[src/rtl/fetch_pc_gen.sv]
// Fetch PC generator with a small fetch queue recording per-fetch predictions.
// Picks next fetch PC from redirects (exception > mispredict > prediction).
//
// Ports:
//   clk, rstn                   clock, async active-low reset
//   ifReady                     I-cache accepts ifPC this cycle
//   pdPC, pdBranch, pdReason    predictor result for the current ifPC
//   exVld, exWrong, exPCTar     EX branch resolution / mispredict target
//   excVld, excPC               exception / ertn redirect
//   idReady                     decode consumes the queue head
//   ifVld, ifPC                 fetch request to I-cache and predictor
//   flush                       one-cycle pulse after any redirect
//   fqVld, fqPC, fqBranch,
//   fqReason, fqTarget          queue head and its recorded prediction

module fetch_pc_gen #(
    parameter int                    ADDR_WIDTH = 32,
    parameter logic [ADDR_WIDTH-1:0] RESET_PC   = 32'h1C000000,
    parameter int                    FQ_DEPTH   = 4
) (
    input  logic                  clk,
    input  logic                  rstn,
    input  logic                  ifReady,
    input  logic [ADDR_WIDTH-1:0] pdPC,
    input  logic                  pdBranch,
    input  logic                  pdReason,
    input  logic                  exVld,
    input  logic                  exWrong,
    input  logic [ADDR_WIDTH-1:0] exPCTar,
    input  logic                  excVld,
    input  logic [ADDR_WIDTH-1:0] excPC,
    input  logic                  idReady,
    output logic                  ifVld,
    output logic [ADDR_WIDTH-1:0] ifPC,
    output logic                  flush,
    output logic                  fqVld,
    output logic [ADDR_WIDTH-1:0] fqPC,
    output logic                  fqBranch,
    output logic                  fqReason,
    output logic [ADDR_WIDTH-1:0] fqTarget
);

    // FQ_DEPTH must be a power of two, at least 2.
    localparam int PW = $clog2(FQ_DEPTH);

    localparam logic [PW:0]           DEPTH_C = (PW+1)'(FQ_DEPTH);
    localparam logic [PW:0]           CNT_ONE = (PW+1)'(1);
    localparam logic [PW-1:0]         PTR_ONE = PW'(1);
    localparam logic [ADDR_WIDTH-4:0] HI_ONE  = (ADDR_WIDTH-3)'(1);
    localparam logic [ADDR_WIDTH-1:0] ALIGN_MASK = ~(ADDR_WIDTH'(3));

    typedef enum logic [1:0] {
        S_BOOT  = 2'd0,
        S_FETCH = 2'd1,
        S_HOLD  = 2'd2
    } state_t;

    state_t                r_state;
    logic [ADDR_WIDTH-1:0] r_pc;
    logic                  r_ifvld;
    logic                  r_flush;

    logic [ADDR_WIDTH-1:0] r_fq_pc [FQ_DEPTH];
    logic                  r_fq_br [FQ_DEPTH];
    logic                  r_fq_rs [FQ_DEPTH];
    logic [ADDR_WIDTH-1:0] r_fq_tg [FQ_DEPTH];
    logic [PW-1:0]         r_wp;
    logic [PW-1:0]         r_rp;
    logic [PW:0]           r_cnt;

    logic                  w_accept;
    logic                  w_mis;
    logic                  w_redir;
    logic [ADDR_WIDTH-1:0] w_tgt;
    logic [ADDR_WIDTH-1:0] w_tgt_al;
    logic                  w_fqvld;
    logic                  w_full;
    logic                  w_pop;
    logic                  w_push;
    logic [PW:0]           w_cnt_nxt;
    logic [ADDR_WIDTH-1:0] w_seq_pc;
    logic [ADDR_WIDTH-1:0] w_nxt_pc;

    // A mispredict during BOOT refers to nothing we fetched: ignore it.
    assign w_accept = r_ifvld & ifReady;
    assign w_mis    = exVld & exWrong & (r_state != S_BOOT);
    assign w_redir  = excVld | w_mis;
    assign w_tgt    = excVld ? excPC : exPCTar;
    assign w_tgt_al = w_tgt & ALIGN_MASK;

    // A redirect kills the queue, so same-cycle push/pop are dropped.
    assign w_fqvld = (r_cnt != '0);
    assign w_full  = (r_cnt == DEPTH_C);
    assign w_pop   = w_fqvld & idReady & ~w_redir;
    assign w_push  = w_accept & ~w_redir & (~w_full | w_pop);

    // Sequential fetch moves to the next 8-byte pair; wraps silently.
    assign w_seq_pc = {r_pc[ADDR_WIDTH-1:3] + HI_ONE, 3'b000};
    assign w_nxt_pc = pdBranch ? pdPC : w_seq_pc;

    always_comb begin
        w_cnt_nxt = r_cnt;
        case ({w_push, w_pop})
            2'b10:   w_cnt_nxt = r_cnt + CNT_ONE;
            2'b01:   w_cnt_nxt = r_cnt - CNT_ONE;
            default: w_cnt_nxt = r_cnt;
        endcase
    end

    // Fetch control. HOLD is chosen from the post-edge count so a
    // request is never offered while the queue has no free slot.
    always_ff @(posedge clk or negedge rstn) begin
        if (!rstn) begin
            r_state <= S_BOOT;
            r_pc    <= RESET_PC;
            r_ifvld <= 1'b0;
            r_flush <= 1'b0;
        end else begin
            r_flush <= w_redir;
            if (w_redir) begin
                r_pc    <= w_tgt_al;
                r_state <= S_FETCH;
                r_ifvld <= 1'b1;
            end else begin
                case (r_state)
                    S_BOOT: begin
                        r_state <= S_FETCH;
                        r_ifvld <= 1'b1;
                    end
                    S_FETCH: begin
                        if (w_push) begin
                            r_pc <= w_nxt_pc;
                        end
                        if (w_cnt_nxt == DEPTH_C) begin
                            r_state <= S_HOLD;
                            r_ifvld <= 1'b0;
                        end else begin
                            r_ifvld <= 1'b1;
                        end
                    end
                    S_HOLD: begin
                        if (w_cnt_nxt != DEPTH_C) begin
                            r_state <= S_FETCH;
                            r_ifvld <= 1'b1;
                        end
                    end
                    default: begin
                        r_state <= S_BOOT;
                        r_ifvld <= 1'b0;
                    end
                endcase
            end
        end
    end

    // Fetch queue: circular buffer with explicit occupancy count.
    always_ff @(posedge clk or negedge rstn) begin
        if (!rstn) begin
            r_wp  <= '0;
            r_rp  <= '0;
            r_cnt <= '0;
            for (int i = 0; i < FQ_DEPTH; i++) begin
                r_fq_pc[i] <= '0;
                r_fq_br[i] <= 1'b0;
                r_fq_rs[i] <= 1'b0;
                r_fq_tg[i] <= '0;
            end
        end else if (w_redir) begin
            r_wp  <= '0;
            r_rp  <= '0;
            r_cnt <= '0;
        end else begin
            if (w_push) begin
                r_fq_pc[r_wp] <= r_pc;
                r_fq_br[r_wp] <= pdBranch;
                r_fq_rs[r_wp] <= pdReason;
                r_fq_tg[r_wp] <= pdPC;
                r_wp          <= r_wp + PTR_ONE;
            end
            if (w_pop) begin
                r_rp <= r_rp + PTR_ONE;
            end
            r_cnt <= w_cnt_nxt;
        end
    end

    assign ifVld    = r_ifvld;
    assign ifPC     = r_pc;
    assign flush    = r_flush;

    // Head fields are forced to zero when the queue is empty.
    assign fqVld    = w_fqvld;
    assign fqPC     = w_fqvld ? r_fq_pc[r_rp] : '0;
    assign fqBranch = w_fqvld & r_fq_br[r_rp];
    assign fqReason = w_fqvld & r_fq_rs[r_rp];
    assign fqTarget = w_fqvld ? r_fq_tg[r_rp] : '0;

endmodule

[config.mk]
export PLATFORM = asap7
export DESIGN_NAME = fetch_pc_gen
export DESIGN_NICKNAME = d
export VERILOG_FILES = /design/src/rtl/fetch_pc_gen.sv
export SDC_FILE = /design/constraint.sdc
export NUM_CORES = 1
export LEC_CHECK = 0
export BUFFER_PORTS_ARGS = -buffer_cell BUFx2_ASAP7_75t_R
export CAP_MARGIN = 20
export CORE_MARGIN = 1.2
export CORE_UTILIZATION = 53
export CORNER = TC
export DETAILED_ROUTE_END_ITERATION = 10
export GPL_ROUTABILITY_DRIVEN = 0
export GPL_TIMING_DRIVEN = 0
export MAX_ROUTING_LAYER = M5
export PLACE_DENSITY = 0.75
export SLEW_MARGIN = 0
export SYNTH_ARGS = -nofsm -noshare
export SYNTH_HDL_FRONTEND = slang
export SYNTH_SLANG_ARGS = --single-unit
[constraint.sdc]
# times in ps, capacitances in fF
create_clock -name clk -period 837 [get_ports clk]
set_input_delay 83.7 -clock clk [delete_from_list [all_inputs] [get_ports clk]]
set_output_delay 83.7 -clock clk [all_outputs]
set_load 0.5 [all_outputs]
-- Yosys cells after proc, flatten, opt, wreduce, memory -nomap -nowiden
Cells that the tools add are included.
- register bits after elaboration: 307
- bits in latches: 0
- RAM bits: 0
- ROM bits: 0
- input bits: 105
- output and inout bits: 101
- word-level logic and storage cells: 106
- memories: 0
- add/sub/neg operators: 5
- multipliers: 0
- divide/modulo/power cells: 0
- $lt $le $gt $ge: 3
- equal/unequal tests: 9
- shifts and indexed selects: 0
- muxes and demuxes: 41
- bitwise operators: 15
- reduce and logical (&&, ||, !) cells: 10
- operators with widths (kind ; count):
    two-way mux 32 bit ; 12
    bitwise mux 128 bit ; 2
    binary-select mux 32 bit (select 2 bit) ; 2
    demux 32 bit (select 2 bit) ; 1
    adder 29 x 1 -> 29 bit (second input constant) ; 1
    two-way mux 2 bit ; 7
    AND 1 bit ; 9
    != test 3 bit (second input constant) ; 3
    bitwise mux 4 bit ; 2
    two-way mux 1 bit ; 8
    nonzero test 2 bit ; 4
    equality test 3 bit (second input constant) ; 2
    >= comparator 3 bit (second input constant) ; 2
    inverter 2 -> 3 bit ; 2
    one-hot mux 2 bit (3 select lines) ; 1
    one-hot mux 3 bit (2 select lines) ; 1
    AND reduction 2 bit ; 3
    adder 2 x 1 -> 2 bit (second input constant) ; 2
    binary-select mux 1 bit (select 2 bit) ; 2
    equality test 2 x 1 -> 1 bit (second input constant) ; 2
    equality test 2 bit (second input constant) ; 2
    adder 3 x 1 -> 3 bit (second input constant) ; 1
    < comparator 3 x 1 -> 1 bit (second input constant) ; 1
    two-way mux 3 bit ; 1
    other kinds (8) ; 10

-- Longest topological paths before layout
Gate-level depths: netlist of the first run.
- depth after elaboration: 13
- mapped depth: 11
- gate-level depth less buffers: 9

-- Least setup slack after synthesis of the first run
No wires, ideal clock.
- kind: input to register
- start: input excVld
- end: register r_ifvld (netlist: ifVld)
- setup time: 8.5 ps
- arrival time: 440.0 ps
- data required time: 828.5 ps
- setup slack: 388.5 ps
- stages on the path: 11
- buffers on the path: 3
- cells stage by stage: BUFx2 > AOI21x1 > BUFx2 > BUFx2 > AND2x2 > FAx1 > OR3x1 > AO221x1 > AO32x1 > OR4x1 > OA211x2
- word-level cells in the longest chain between the ends: 11
- elaborated cells between the ends (all ways): 15
- classes of those cells: eq/ne: 5; mux: 4; bitwise: 6
- ends and longest elaborated chain (what ; RTL line ; text):
    start: declaration ; 30 ; input logic excVld,
    bitwise OR 1 bit * ; 87 ; assign w_redir = excVld | w_mis;
    inverter 1 bit (no line) ; -- ;
    AND 1 bit ; 94 ; assign w_pop = w_fqvld & idReady & ~w_redir;
    bitwise OR 1 bit ; 95 ; assign w_push = w_accept & ~w_redir & (~w_full | w_pop);
    AND 1 bit ; 95 ;
    equality test 2 x 1 -> 1 bit / equality test 2 bit (equally long branches) ; 103 ; case ({w_push, w_pop})
    one-hot mux 3 bit (2 select lines) ; 103 ;
    equality test 3 bit ; 134 ; if (w_cnt_nxt == DEPTH_C) begin
    two-way mux 1 bit ; 134 ;
    one-hot mux 1 bit (3 select lines) ; 125 ; case (r_state)
    two-way mux 1 bit ; 120 ; if (w_redir) begin
    end signal: assignment ; 123 ; r_ifvld <= 1'b1;
    end signal: assignment ; 128 ; r_ifvld <= 1'b1;
    end signal: assignment ; 136 ; r_ifvld <= 1'b0;
    end: declaration ; 60 ; logic r_ifvld;
Mark *: on every way between the ends. The rest lies on a longest branch, timed or not.
A chain may end at the register's enable or synchronous reset.

-- Final worst setup path of the first run
- start: register r_cnt[0]
- end: output fqPC[2]
- word-level cells in the longest chain between the ends: 2
- ends and longest elaborated chain (what ; RTL line ; text):
    start: declaration ; 69 ; logic [PW:0] r_cnt;
    start signal: assignment ; 183 ; r_cnt <= w_cnt_nxt;
    nonzero test 3 bit ; 92 ; assign w_fqvld = (r_cnt != '0);
    two-way mux 32 bit ; 193 ; assign fqPC = w_fqvld ? r_fq_pc[r_rp] : '0;
    end: declaration ; 37 ; output logic [ADDR_WIDTH-1:0] fqPC,
Every way passes these cells.

==> run summary, run 1 <==
GR Overflow Total = 0
Largest net degree at the start of global routing = 94
Critical path class = flip-flop to output pin
Vias in the first global route = 17118
Initial core utilization = 0.539
I/O pin count = 206
Max Slew Vio Count = 0
Seq pwr share = 0.443
Final setup viols = 0
Global-route wire length before repair = 10100 microns
Via density per instance = 7.80
Sw frac = 0.327
Switching pwr = 0.450 mW
Sink Count = 307
Clk root buf = BUFx8
Status = finished, final reports clean
Comb power frac = 0.329
Max-Cap Viols = 0
Ys Warns = 1
Detailed-route via count = 19555
Mapped Area = 248 sq um
Post-DRT Antenna Nets = 0
Cell variety after synth = 37
Mapped Avg Cell Area = 0.137 sq um
Die Area = 578 sq um
RSZ-0062 raised after global routing = no
Ant. Diodes = 0
Critical path endpoint category = output pin
Worst Skew = 12.9 ps
CTS max path bufs = 3
Req. time, crit path = 753 ps
Worst-path clk slew = 19 ps
Relative slew slack = 0.323
Most frequent cell after synthesis = DFFASRHQNx1
Total GRT Usage = 0.181
Core ar. = 461 sq um
Final WL = 6900 microns
Peak supply drop = 2400 uV
DRT iter0 DRCs = 521
Setup TNS = 0 ps
Nets = 2444
Cell internal pwr = 0.927 mW
PwrDens = 4760 nW/um^2
Static leakage = 209 nW
Worst-Skew Late Latency = 95 ps
Min-delay worst type = primary input to asynchronous set/reset pin
Sequential cell area = 116 sq um
Hold Violations, Final = 0
Yosys reg bits = 307
Synth top area share = 0.469
Layout cell share with drive strength beyond 1 = 0.349
CTS buffer count = 18
Die Span Y = 24.0 microns
Cells after synthesis = 1808
Max frequency = 2070 MHz
Area contributors post-synth = DFFASRHQNx1, NAND2x1, OA21x2, AO21x1, OA211x2
Slew @ Worst Pin = 217 ps
Detailed Place HPWL = 5210 microns
Most used routing layer = M2
Async SR Flop Fraction = 1.00
Wire per inst = 2.75 microns
CTS tree = done
Commonest cells in the synthesized netlist = DFFASRHQNx1, NAND2x1, OA21x2
Synth area leader = DFFASRHQNx1
M2 usage = 0.338
Crit-path max FO = 10
Synthesis-to-layout area growth = 16.5%
Cell Count, Final, Fillers Out = 2508
Detailed Routing Iterations Pass 1 = 4
M3 Use GR = 0.275
Clk pwr share = 0.228
Chip Width = 24.0 microns
Sequential fraction of the synthesis area = 0.469
Fill cell count = 2559
Min Hold Slack = 11.1 ps
Top FF cell, synth = DFFASRHQNx1
Detailed-route DRC error count = 0
Crit path arrival time = 400 ps
Startpoint Class = flip-flop
Core Rows = 79
H-tree depth = 1
M4 usage = 0.0438
Minimum clock period = 483 ps
Buffers on Ports = 200
Multi-input gate area = 112 sq um
DP Cell Count = 2475
Period utilization = 0.577
layout make-up:
class,instances,share of cell area
multi-input cells,1153,0.388
flip-flops and latches,307,0.402
well taps,158,0.0159
inverters,198,0.0299
plain buffers,149,0.0380
clock buffers,26,0.0213
tie cells,307,0.0464
clock inverters,6,0.00287
repair buffers,204,0.0555
registers in the layout, summed over array words and instances, names as in the netlist:
register / flops
r_wp: 2
r_rp: 2
r_fq_pc: 128
ifPC: 32
r_fq_rs: 4
r_fq_tg: 128
r_state: 2
ifVld: 1
r_cnt: 3
flush: 1
r_fq_br: 4
per-stage QoR:
step / power, mW / instance area (sq um) / util / setup slack (ps)
detailed placement: 1.07 / 282 / 0.613 / 339
floorplan: 0.962 / 262 / - / 389
finish: 1.38 / 289 / 0.628 / 354
global placement: 1.06 / 281 / 0.610 / -44.2
global route: 1.42 / 289 / 0.628 / 348
CTS: 1.37 / 289 / 0.628 / 360
logic make-up after synthesis:
logic type	after synthesis	synth area share
xor gates and xnor gates	4	0.00258
AOI/OAI and AO/OA	623	0.261
buffers and inverters	347	0.0792
adders and majority gates	1	0.000822
other	1	0.000176
and+or+nand+nor	525	0.188
DFF	307	0.469
critical path: stages (launching register included):
cell and delay, ps:
DFFASRHQNx1 81, NAND3x1 61, BUFx2 54, BUFx2 48, OA21x2 33, BUFx2 19
cell usage in the layout, fill, tap and decap left out, types with 2 or more instances in the layout:
cell type and n:
BUFx2 351, DFFASRHQNx1 307, TIEHIx1 307, NAND2x1 273
OA21x2 209, AO21x1 205, INVx1 198, OA211x2 145
NOR2x1 116, AND2x2 59, AND3x1 23, OR3x1 18
AO22x1 15, BUFx16f 15, AOI21x1 10, OAI21x1 9
OR2x2 9, AO32x1 9, OR4x1 8, AND4x1 7
AO221x1 6, OR5x1 6, BUFx8 5, NOR3x1 4
AO222x2 4, AOI211x1 3, XNOR2x2 3, AOI22x1 3
INVx3 3, BUFx24 3, BUFx3 2, OA22x2 2
routing by layer:
layer,vias up,wire (microns),share of wire
M7,-,0,0
M6,0,0,0
M5,0,212,0.031
M4,184,1070,0.15
M3,1798,3300,0.48
M2,10804,2320,0.34
M1,6769,-,-
power groups by stage:
stage	Sequential, mW	Clock, mW	Combinational (mW)
2_1_floorplan	0.608	0	0.353
3_3_place_gp	0.620	0	0.441
3_5_place_dp	0.618	0	0.447
4_1_cts	0.609	0.314	0.450
5_1_grt	0.615	0.326	0.474
6_report	0.610	0.314	0.453
worst paths after layout:
path / start / endpoint / slack, ps / cells after the start
min in group clk: pdReason / r_fq_rs[2]$_DFFE_PN0P_ / 17 / 2
max in group asynchronous: rstn / r_fq_tg[103]$_DFFE_PN0P_ / 615 / 4
setup / recovery: r_cnt[0]$_DFF_PN0_ / fqPC[2] / 354 / 5
setup reg to reg: r_state[0]$_DFFE_PN0P_ / ifVld$_DFFE_PN0P_ / 361 / 11
hold / removal: rstn / r_fq_pc[53]$_DFFE_PN0P_ / 11 / 2
hold reg to reg: r_fq_tg[12]$_DFFE_PN0P_ / r_fq_tg[12]$_DFFE_PN0P_ / 69 / 2
timing repair:
action | CTS | global route
hold endpoints to repair | 0 | 2
hold buffers | 0 | 1
setup buffers | 0 | 0
resized for setup | 0 | 0
(Power assumes the default switching activity.)
==> run 2, diff against run 1 <==
clock period = 480 ps   (was 837 ps; I/O delays follow)
==> run 2 against run 1 <==
Critical path depth increased by 6. Clock skew up 0.35 ps. Setup slack got worse by 340 ps. Critical path type is now flip-flop to flip-flop. Sequential cell count did not move. Critical endpoint is now ifVld$_DFFE_PN0P_. Worst hold slack worse by 10 ps. Routed wire length grew 1.0%. Highest routed layer unchanged. Largest power group unchanged. Register-to-register slack got worse by 350 ps. Via count is 2.1% higher.
==> run summary, run 2 (synthesis results as in run 1) <==
Max-Cap Viols = 0
CTS tree = done
Setup repair bufs after CTS = 0
Total GRT Usage = 0.182
Min-delay worst type = primary input to flip-flop
DRT iter0 DRCs = 593
CP delay by family, top = compound AO/OA/AOI/OAI gates
Cell Count, Final, Fillers Out = 2574
Wire per inst = 2.71 microns
Max frequency = 2130 MHz
Peak supply drop = 4210 uV
Final setup viols = 0
GR Overflow Total = 0
PwrDens = 8190 nW/um^2
H-tree depth = 1
Min Hold Slack = 1.07 ps
Detailed-route DRC error count = 0
Detailed-route via count = 19959
Core ar. = 461 sq um
Die Area = 578 sq um
Relative slew slack = 0.341
Synthesis-to-layout area growth = 18.5%
Vias in the first global route = 17425
Core Rows = 79
Startpoint Class = flip-flop
R2r setup slk = 10 ps
RSZ-0062 raised after global routing = no
Req. time, crit path = 569 ps
Ant. Diodes = 0
Detailed Routing Iterations Pass 1 = 6
Layout cell share with drive strength beyond 1 = 0.367
Static leakage = 214 nW
Critical path class = flip-flop to flip-flop
Max Slew Vio Count = 0
Clk root buf = BUFx8
Via density per instance = 7.75
Status = finished, final reports clean
Worst-path clk slew = 19 ps
Critical path endpoint category = flip-flop
Final WL = 6970 microns
DP Area = 282 sq um
Minimum clock period = 470 ps
Global-route wire length before repair = 10200 microns
Crit-path slowest cell = DFFASRHQNx1
I/O pin count = 206
Post-DRT Antenna Nets = 0
Initial core utilization = 0.539
Worst-Skew Late Latency = 95 ps
CP max stage delay = 80 ps
Final Cell Area = 294 sq um
Nets = 2510
Buffers on Ports = 200
CP bufs+invs = 2
M3 Use GR = 0.280
DP Cell Count = 2475
M4 usage = 0.0434
CTS max path bufs = 3
Worst Skew = 13.3 ps
Crit path arrival time = 559 ps
Detailed Place HPWL = 5210 microns
Sink Count = 307
Crit-path cells = NAND2x1, AOI21x1, BUFx3, BUFx2, AND2x2, FAx1, OR3x1, AO221x1, AO32x1, OR4x1, OA211x2
Hold Violations, Final = 0
Slew @ Worst Pin = 211 ps
Most frequent cells in the layout = BUFx2, DFFASRHQNx1, TIEHIx1, NAND2x1, OA21x2
Die Span Y = 24.0 microns
M2 usage = 0.339
Largest net degree at the start of global routing = 94
Most used routing layer = M2
CTS buffer count = 18
Crit-path max FO = 10
Chip Width = 24.0 microns
Commonest non-fill, non-tap cell in the layout = BUFx2
Period utilization = 0.979
-- run 2: changes by cell type in the layout (fill, tap and decap cells not counted) --
cell   previous run  this run
BUFx8             5         6
BUFx3             2         3
BUFx2           351       415
-- run 2: cell type report --
class	instances	area, sq um
Buffer	149	11.0
Clock buffer	26	6.15
Clock inverter	6	0.831
Fill cell	2557	166
Inverter	198	8.66
Multi-Input combinational cell	1153	112
Sequential cell	307	116
Tap cell	158	4.61
Tie cell	307	13.4
Timing Repair Buffer	270	21.0
-- run 2: what timing repair did --
action	CTS	global route
setup endpoints to repair	0	1
hold buffers	57	10
hold endpoints to repair	175	25
-- run 2: through the flow --
| stage | util | power (mW) | TNS [ps] | setup slack (ps) |
|---|---|---|---|---|
| floorplan | - | 1.68 | 0 | 51.1 |
| global placement | 0.610 | 1.85 | -41109 | -365 |
| detailed placement | 0.613 | 1.86 | 0 | 11.7 |
| CTS | 0.637 | 2.40 | 0 | 9.59 |
| global route | 0.639 | 2.48 | 0 | 1.12 |
| finish | 0.639 | 2.41 | 0 | 9.86 |
-- run 2: worst paths after layout --
check                                             start                 endpoint  cells after the start
worst max register to register   r_state[0]$_DFFE_PN0P_        ifVld$_DFFE_PN0P_                     11
max in group asynchronous                          rstn  r_fq_tg[38]$_DFFE_PN0P_                      5
min in group asynchronous                          rstn  r_fq_pc[85]$_DFFE_PN0P_                      4
worst max-delay path             r_state[0]$_DFFE_PN0P_        ifVld$_DFFE_PN0P_                     11
worst min register to register  r_fq_tg[25]$_DFFE_PN0P_  r_fq_tg[25]$_DFFE_PN0P_                      2
worst min-delay path                            pdPC[0]  r_fq_tg[32]$_DFFE_PN0P_                      3
-- run 2: report_power, final --
part	internal [mW]	switching [mW]	total, mW
registers	0.919	0.144	1.06
clock network	0.272	0.277	0.548
logic	0.432	0.368	0.800
total	1.62	0.789	2.41
-- run 2: tightest hold or removal path: stages --
cell    delay (ps)
BUFx2           17
BUFx2           23
AO21x1          22
-- run 2: per-layer routing --
layer / wire [microns] / vias to the layer above
M1: - / 6901
M2: 2320 / 11045
M3: 3370 / 1838
M4: 1080 / 175
M5: 194 / 0
M6: 0 / 0
M7: 0 / -
==> run 3, diff against run 2 <==
==> constraint.sdc (replaced) <==
# times in ps, capacitances in fF
create_clock -name clk -period 480 [get_ports clk]
set_input_delay 96 -clock clk [delete_from_list [all_inputs] [get_ports clk]]
set_output_delay 96 -clock clk [all_outputs]
set_load 0.5 [all_outputs]
==> run 3 against run 2 <==
Maximum frequency fell by 1.4%. Clock skew fell by 0.71 ps. Register-to-register slack barely moved. Non-clock buffer count fell by 62. First-iteration DRC count fell by 4.0%. Global-route usage fell by 0.13 points. Cell count fell by 2.4%. Critical path depth fell by 6. Sequential power barely moved. Power fell by 0.38%. Cell area fell by 1.5%. Critical path type is now flip-flop to output pin. Largest cell class unchanged.
==> run summary, run 3 (synthesis results as in run 1) <==
Ant. Diodes = 0
Crit-path cells = NAND3x2, BUFx2, BUFx2, OA21x2, BUFx2
Final setup viols = 0
Critical path depth = 5
Setup Slack @ Placement = -29.8 ps
DP Cell Count = 2475
Final Cell Area = 290 sq um
Detailed-route DRC error count = 0
R2r setup slk = 9 ps
Max-Cap Viols = 0
Detailed-route via count = 19596
Vias in the first global route = 17117
Multi-input gate area = 112 sq um
Nets = 2448
Chip Width = 24.0 microns
Core Rows = 79
CP bufs+invs = 3
Slew @ Worst Pin = 231 ps
Layout cell share with drive strength beyond 1 = 0.350
CTS buffer count = 18
Sequential cell area = 116 sq um
Cell Count, Final, Fillers Out = 2512
Critical path class = flip-flop to output pin
Worst r2r dst = ifVld$_DFFE_PN0P_
I/O pin count = 206
Reg-to-Reg Start = r_state[0]$_DFFE_PN0P_
Synthesis-to-layout area growth = 16.7%
Post-DRT Antenna Nets = 0
Period utilization = 0.993
CP delay by family, top = buffers and inverters
Initial core utilization = 0.539
CTS tree = done
Die Span Y = 24.0 microns
Crit-path slowest cell = DFFASRHQNx1
DP Area = 282 sq um
DRT iter0 DRCs = 569
Req. time, crit path = 384 ps
Buffers on Ports = 200
Worst-Skew Late Latency = 94 ps
Wire per inst = 2.75 microns
CTS max path bufs = 3
Worst-path clk slew = 18 ps
Sink Count = 307
Worst Skew = 12.6 ps
Max Slew Vio Count = 0
Total GRT Usage = 0.181
GR Overflow Total = 0
Final WL = 6910 microns
Status = finished, final reports clean
Global-route wire length before repair = 10100 microns
Most frequent cells in the layout = BUFx2, DFFASRHQNx1, TIEHIx1, NAND2x1, OA21x2
PwrDens = 8290 nW/um^2
Post-layout utilization of the core = 0.629
Die Area = 578 sq um
Crit-path max FO = 10
Detailed Place HPWL = 5210 microns
Crit path arrival time = 381 ps
CP max stage delay = 85 ps
Register-to-Register Path Depth = 11
Most frequent CP cell = BUFx2
Largest net degree at the start of global routing = 94
Hold Violations, Final = 0
Peak supply drop = 4210 uV
Startpoint Class = flip-flop
Via density per instance = 7.80
Clk root buf = BUFx8
Min Hold Slack = 8.32 ps
Commonest non-fill, non-tap cell in the layout = BUFx2
Minimum clock period = 477 ps
Detailed Routing Iterations Pass 1 = 6
Cts hold-fix bufs = 0
Static leakage = 210 nW
Post-route setup slack = 3.21 ps
RSZ-0062 raised after global routing = no
Min-delay worst type = primary input to asynchronous set/reset pin
Max frequency = 2100 MHz
H-tree depth = 1
Core ar. = 461 sq um
Fill cell count = 2566
Critical path endpoint category = output pin
Relative slew slack = 0.278
[run 3: cell types whose count changed in the layout (fill, tap and decap cells not counted)]
| cell | delta |
|---|---|
| BUFx2 | -66 |
| NAND3x1 | -1 |
| NAND3x2 | +1 |
| BUFx3 | +5 |
| BUFx8 | -1 |
[run 3: power by group]
part,total [mW],switching [mW],internal [mW]
clock,0.547,0.275,0.272
sequential,1.06,0.144,0.919
combinational,0.792,0.366,0.426
[run 3: area by class of cell]
class                           instances  share of cell area
Multi-Input combinational cell       1153               0.388
Tie cell                              307              0.0463
Inverter                              198              0.0299
Clock buffer                           26              0.0212
Tap cell                              158              0.0159
Timing Repair Buffer                  208              0.0567
Clock inverter                          6             0.00287
Buffer                                149              0.0380
Sequential cell                       307               0.401
[run 3: worst reg2reg max path: cells and delay by family (launching register included)]
family,cells,stage delay [ps]
AO/OA/AOI/OAI,4,156
adder cells (fa/ha/maj),1,22
buffers and inverters,2,83
flip-flops,1,80
AND/OR/NAND/NOR,4,126
[run 3: routing by layer]
| metal | share of wire | wire length, microns | global-route usage | vias up |
|---|---|---|---|---|
| M1 | - | - | - | 6777 |
| M2 | 0.34 | 2330 | 0.338 | 10867 |
| M3 | 0.48 | 3320 | 0.275 | 1772 |
| M4 | 0.15 | 1060 | 0.0438 | 180 |
| M5 | 0.030 | 206 | 0.0254 | 0 |
| M6 | 0 | 0 | - | 0 |
| M7 | 0 | 0 | - | - |
[run 3: per-stage QoR]
step / power, mW / setup TNS, ps
after detailed placement: 1.86 / -64.6
after global routing: 2.47 / 0
final: 2.40 / 0
after global placement: 1.85 / -55890
after floorplan: 1.68 / 0
after CTS: 2.40 / 0
[run 3: how the worst max path moves through the flow]
stage | end | start | slack [ps]
2_1_floorplan | ifVld$_DFFE_PN0P_ | excVld | 19
3_3_place_gp | ifPC[26]$_DFFE_PN1P_ | rstn | -413
3_5_place_dp | ifVld$_DFFE_PN0P_ | exVld | -30
4_1_cts | fqPC[1] | r_cnt[0]$_DFF_PN0_ | 6
5_1_grt | ifVld$_DFFE_PN0P_ | r_state[0]$_DFFE_PN0P_ | 0.3
6_report | fqPC[2] | r_cnt[1]$_DFF_PN0_ | 3
[run 3: timing repair]
action,CTS,global route
cloned,0,0
setup endpoints to repair,11,16
gates resized for setup,1,1
setup buffers,0,5
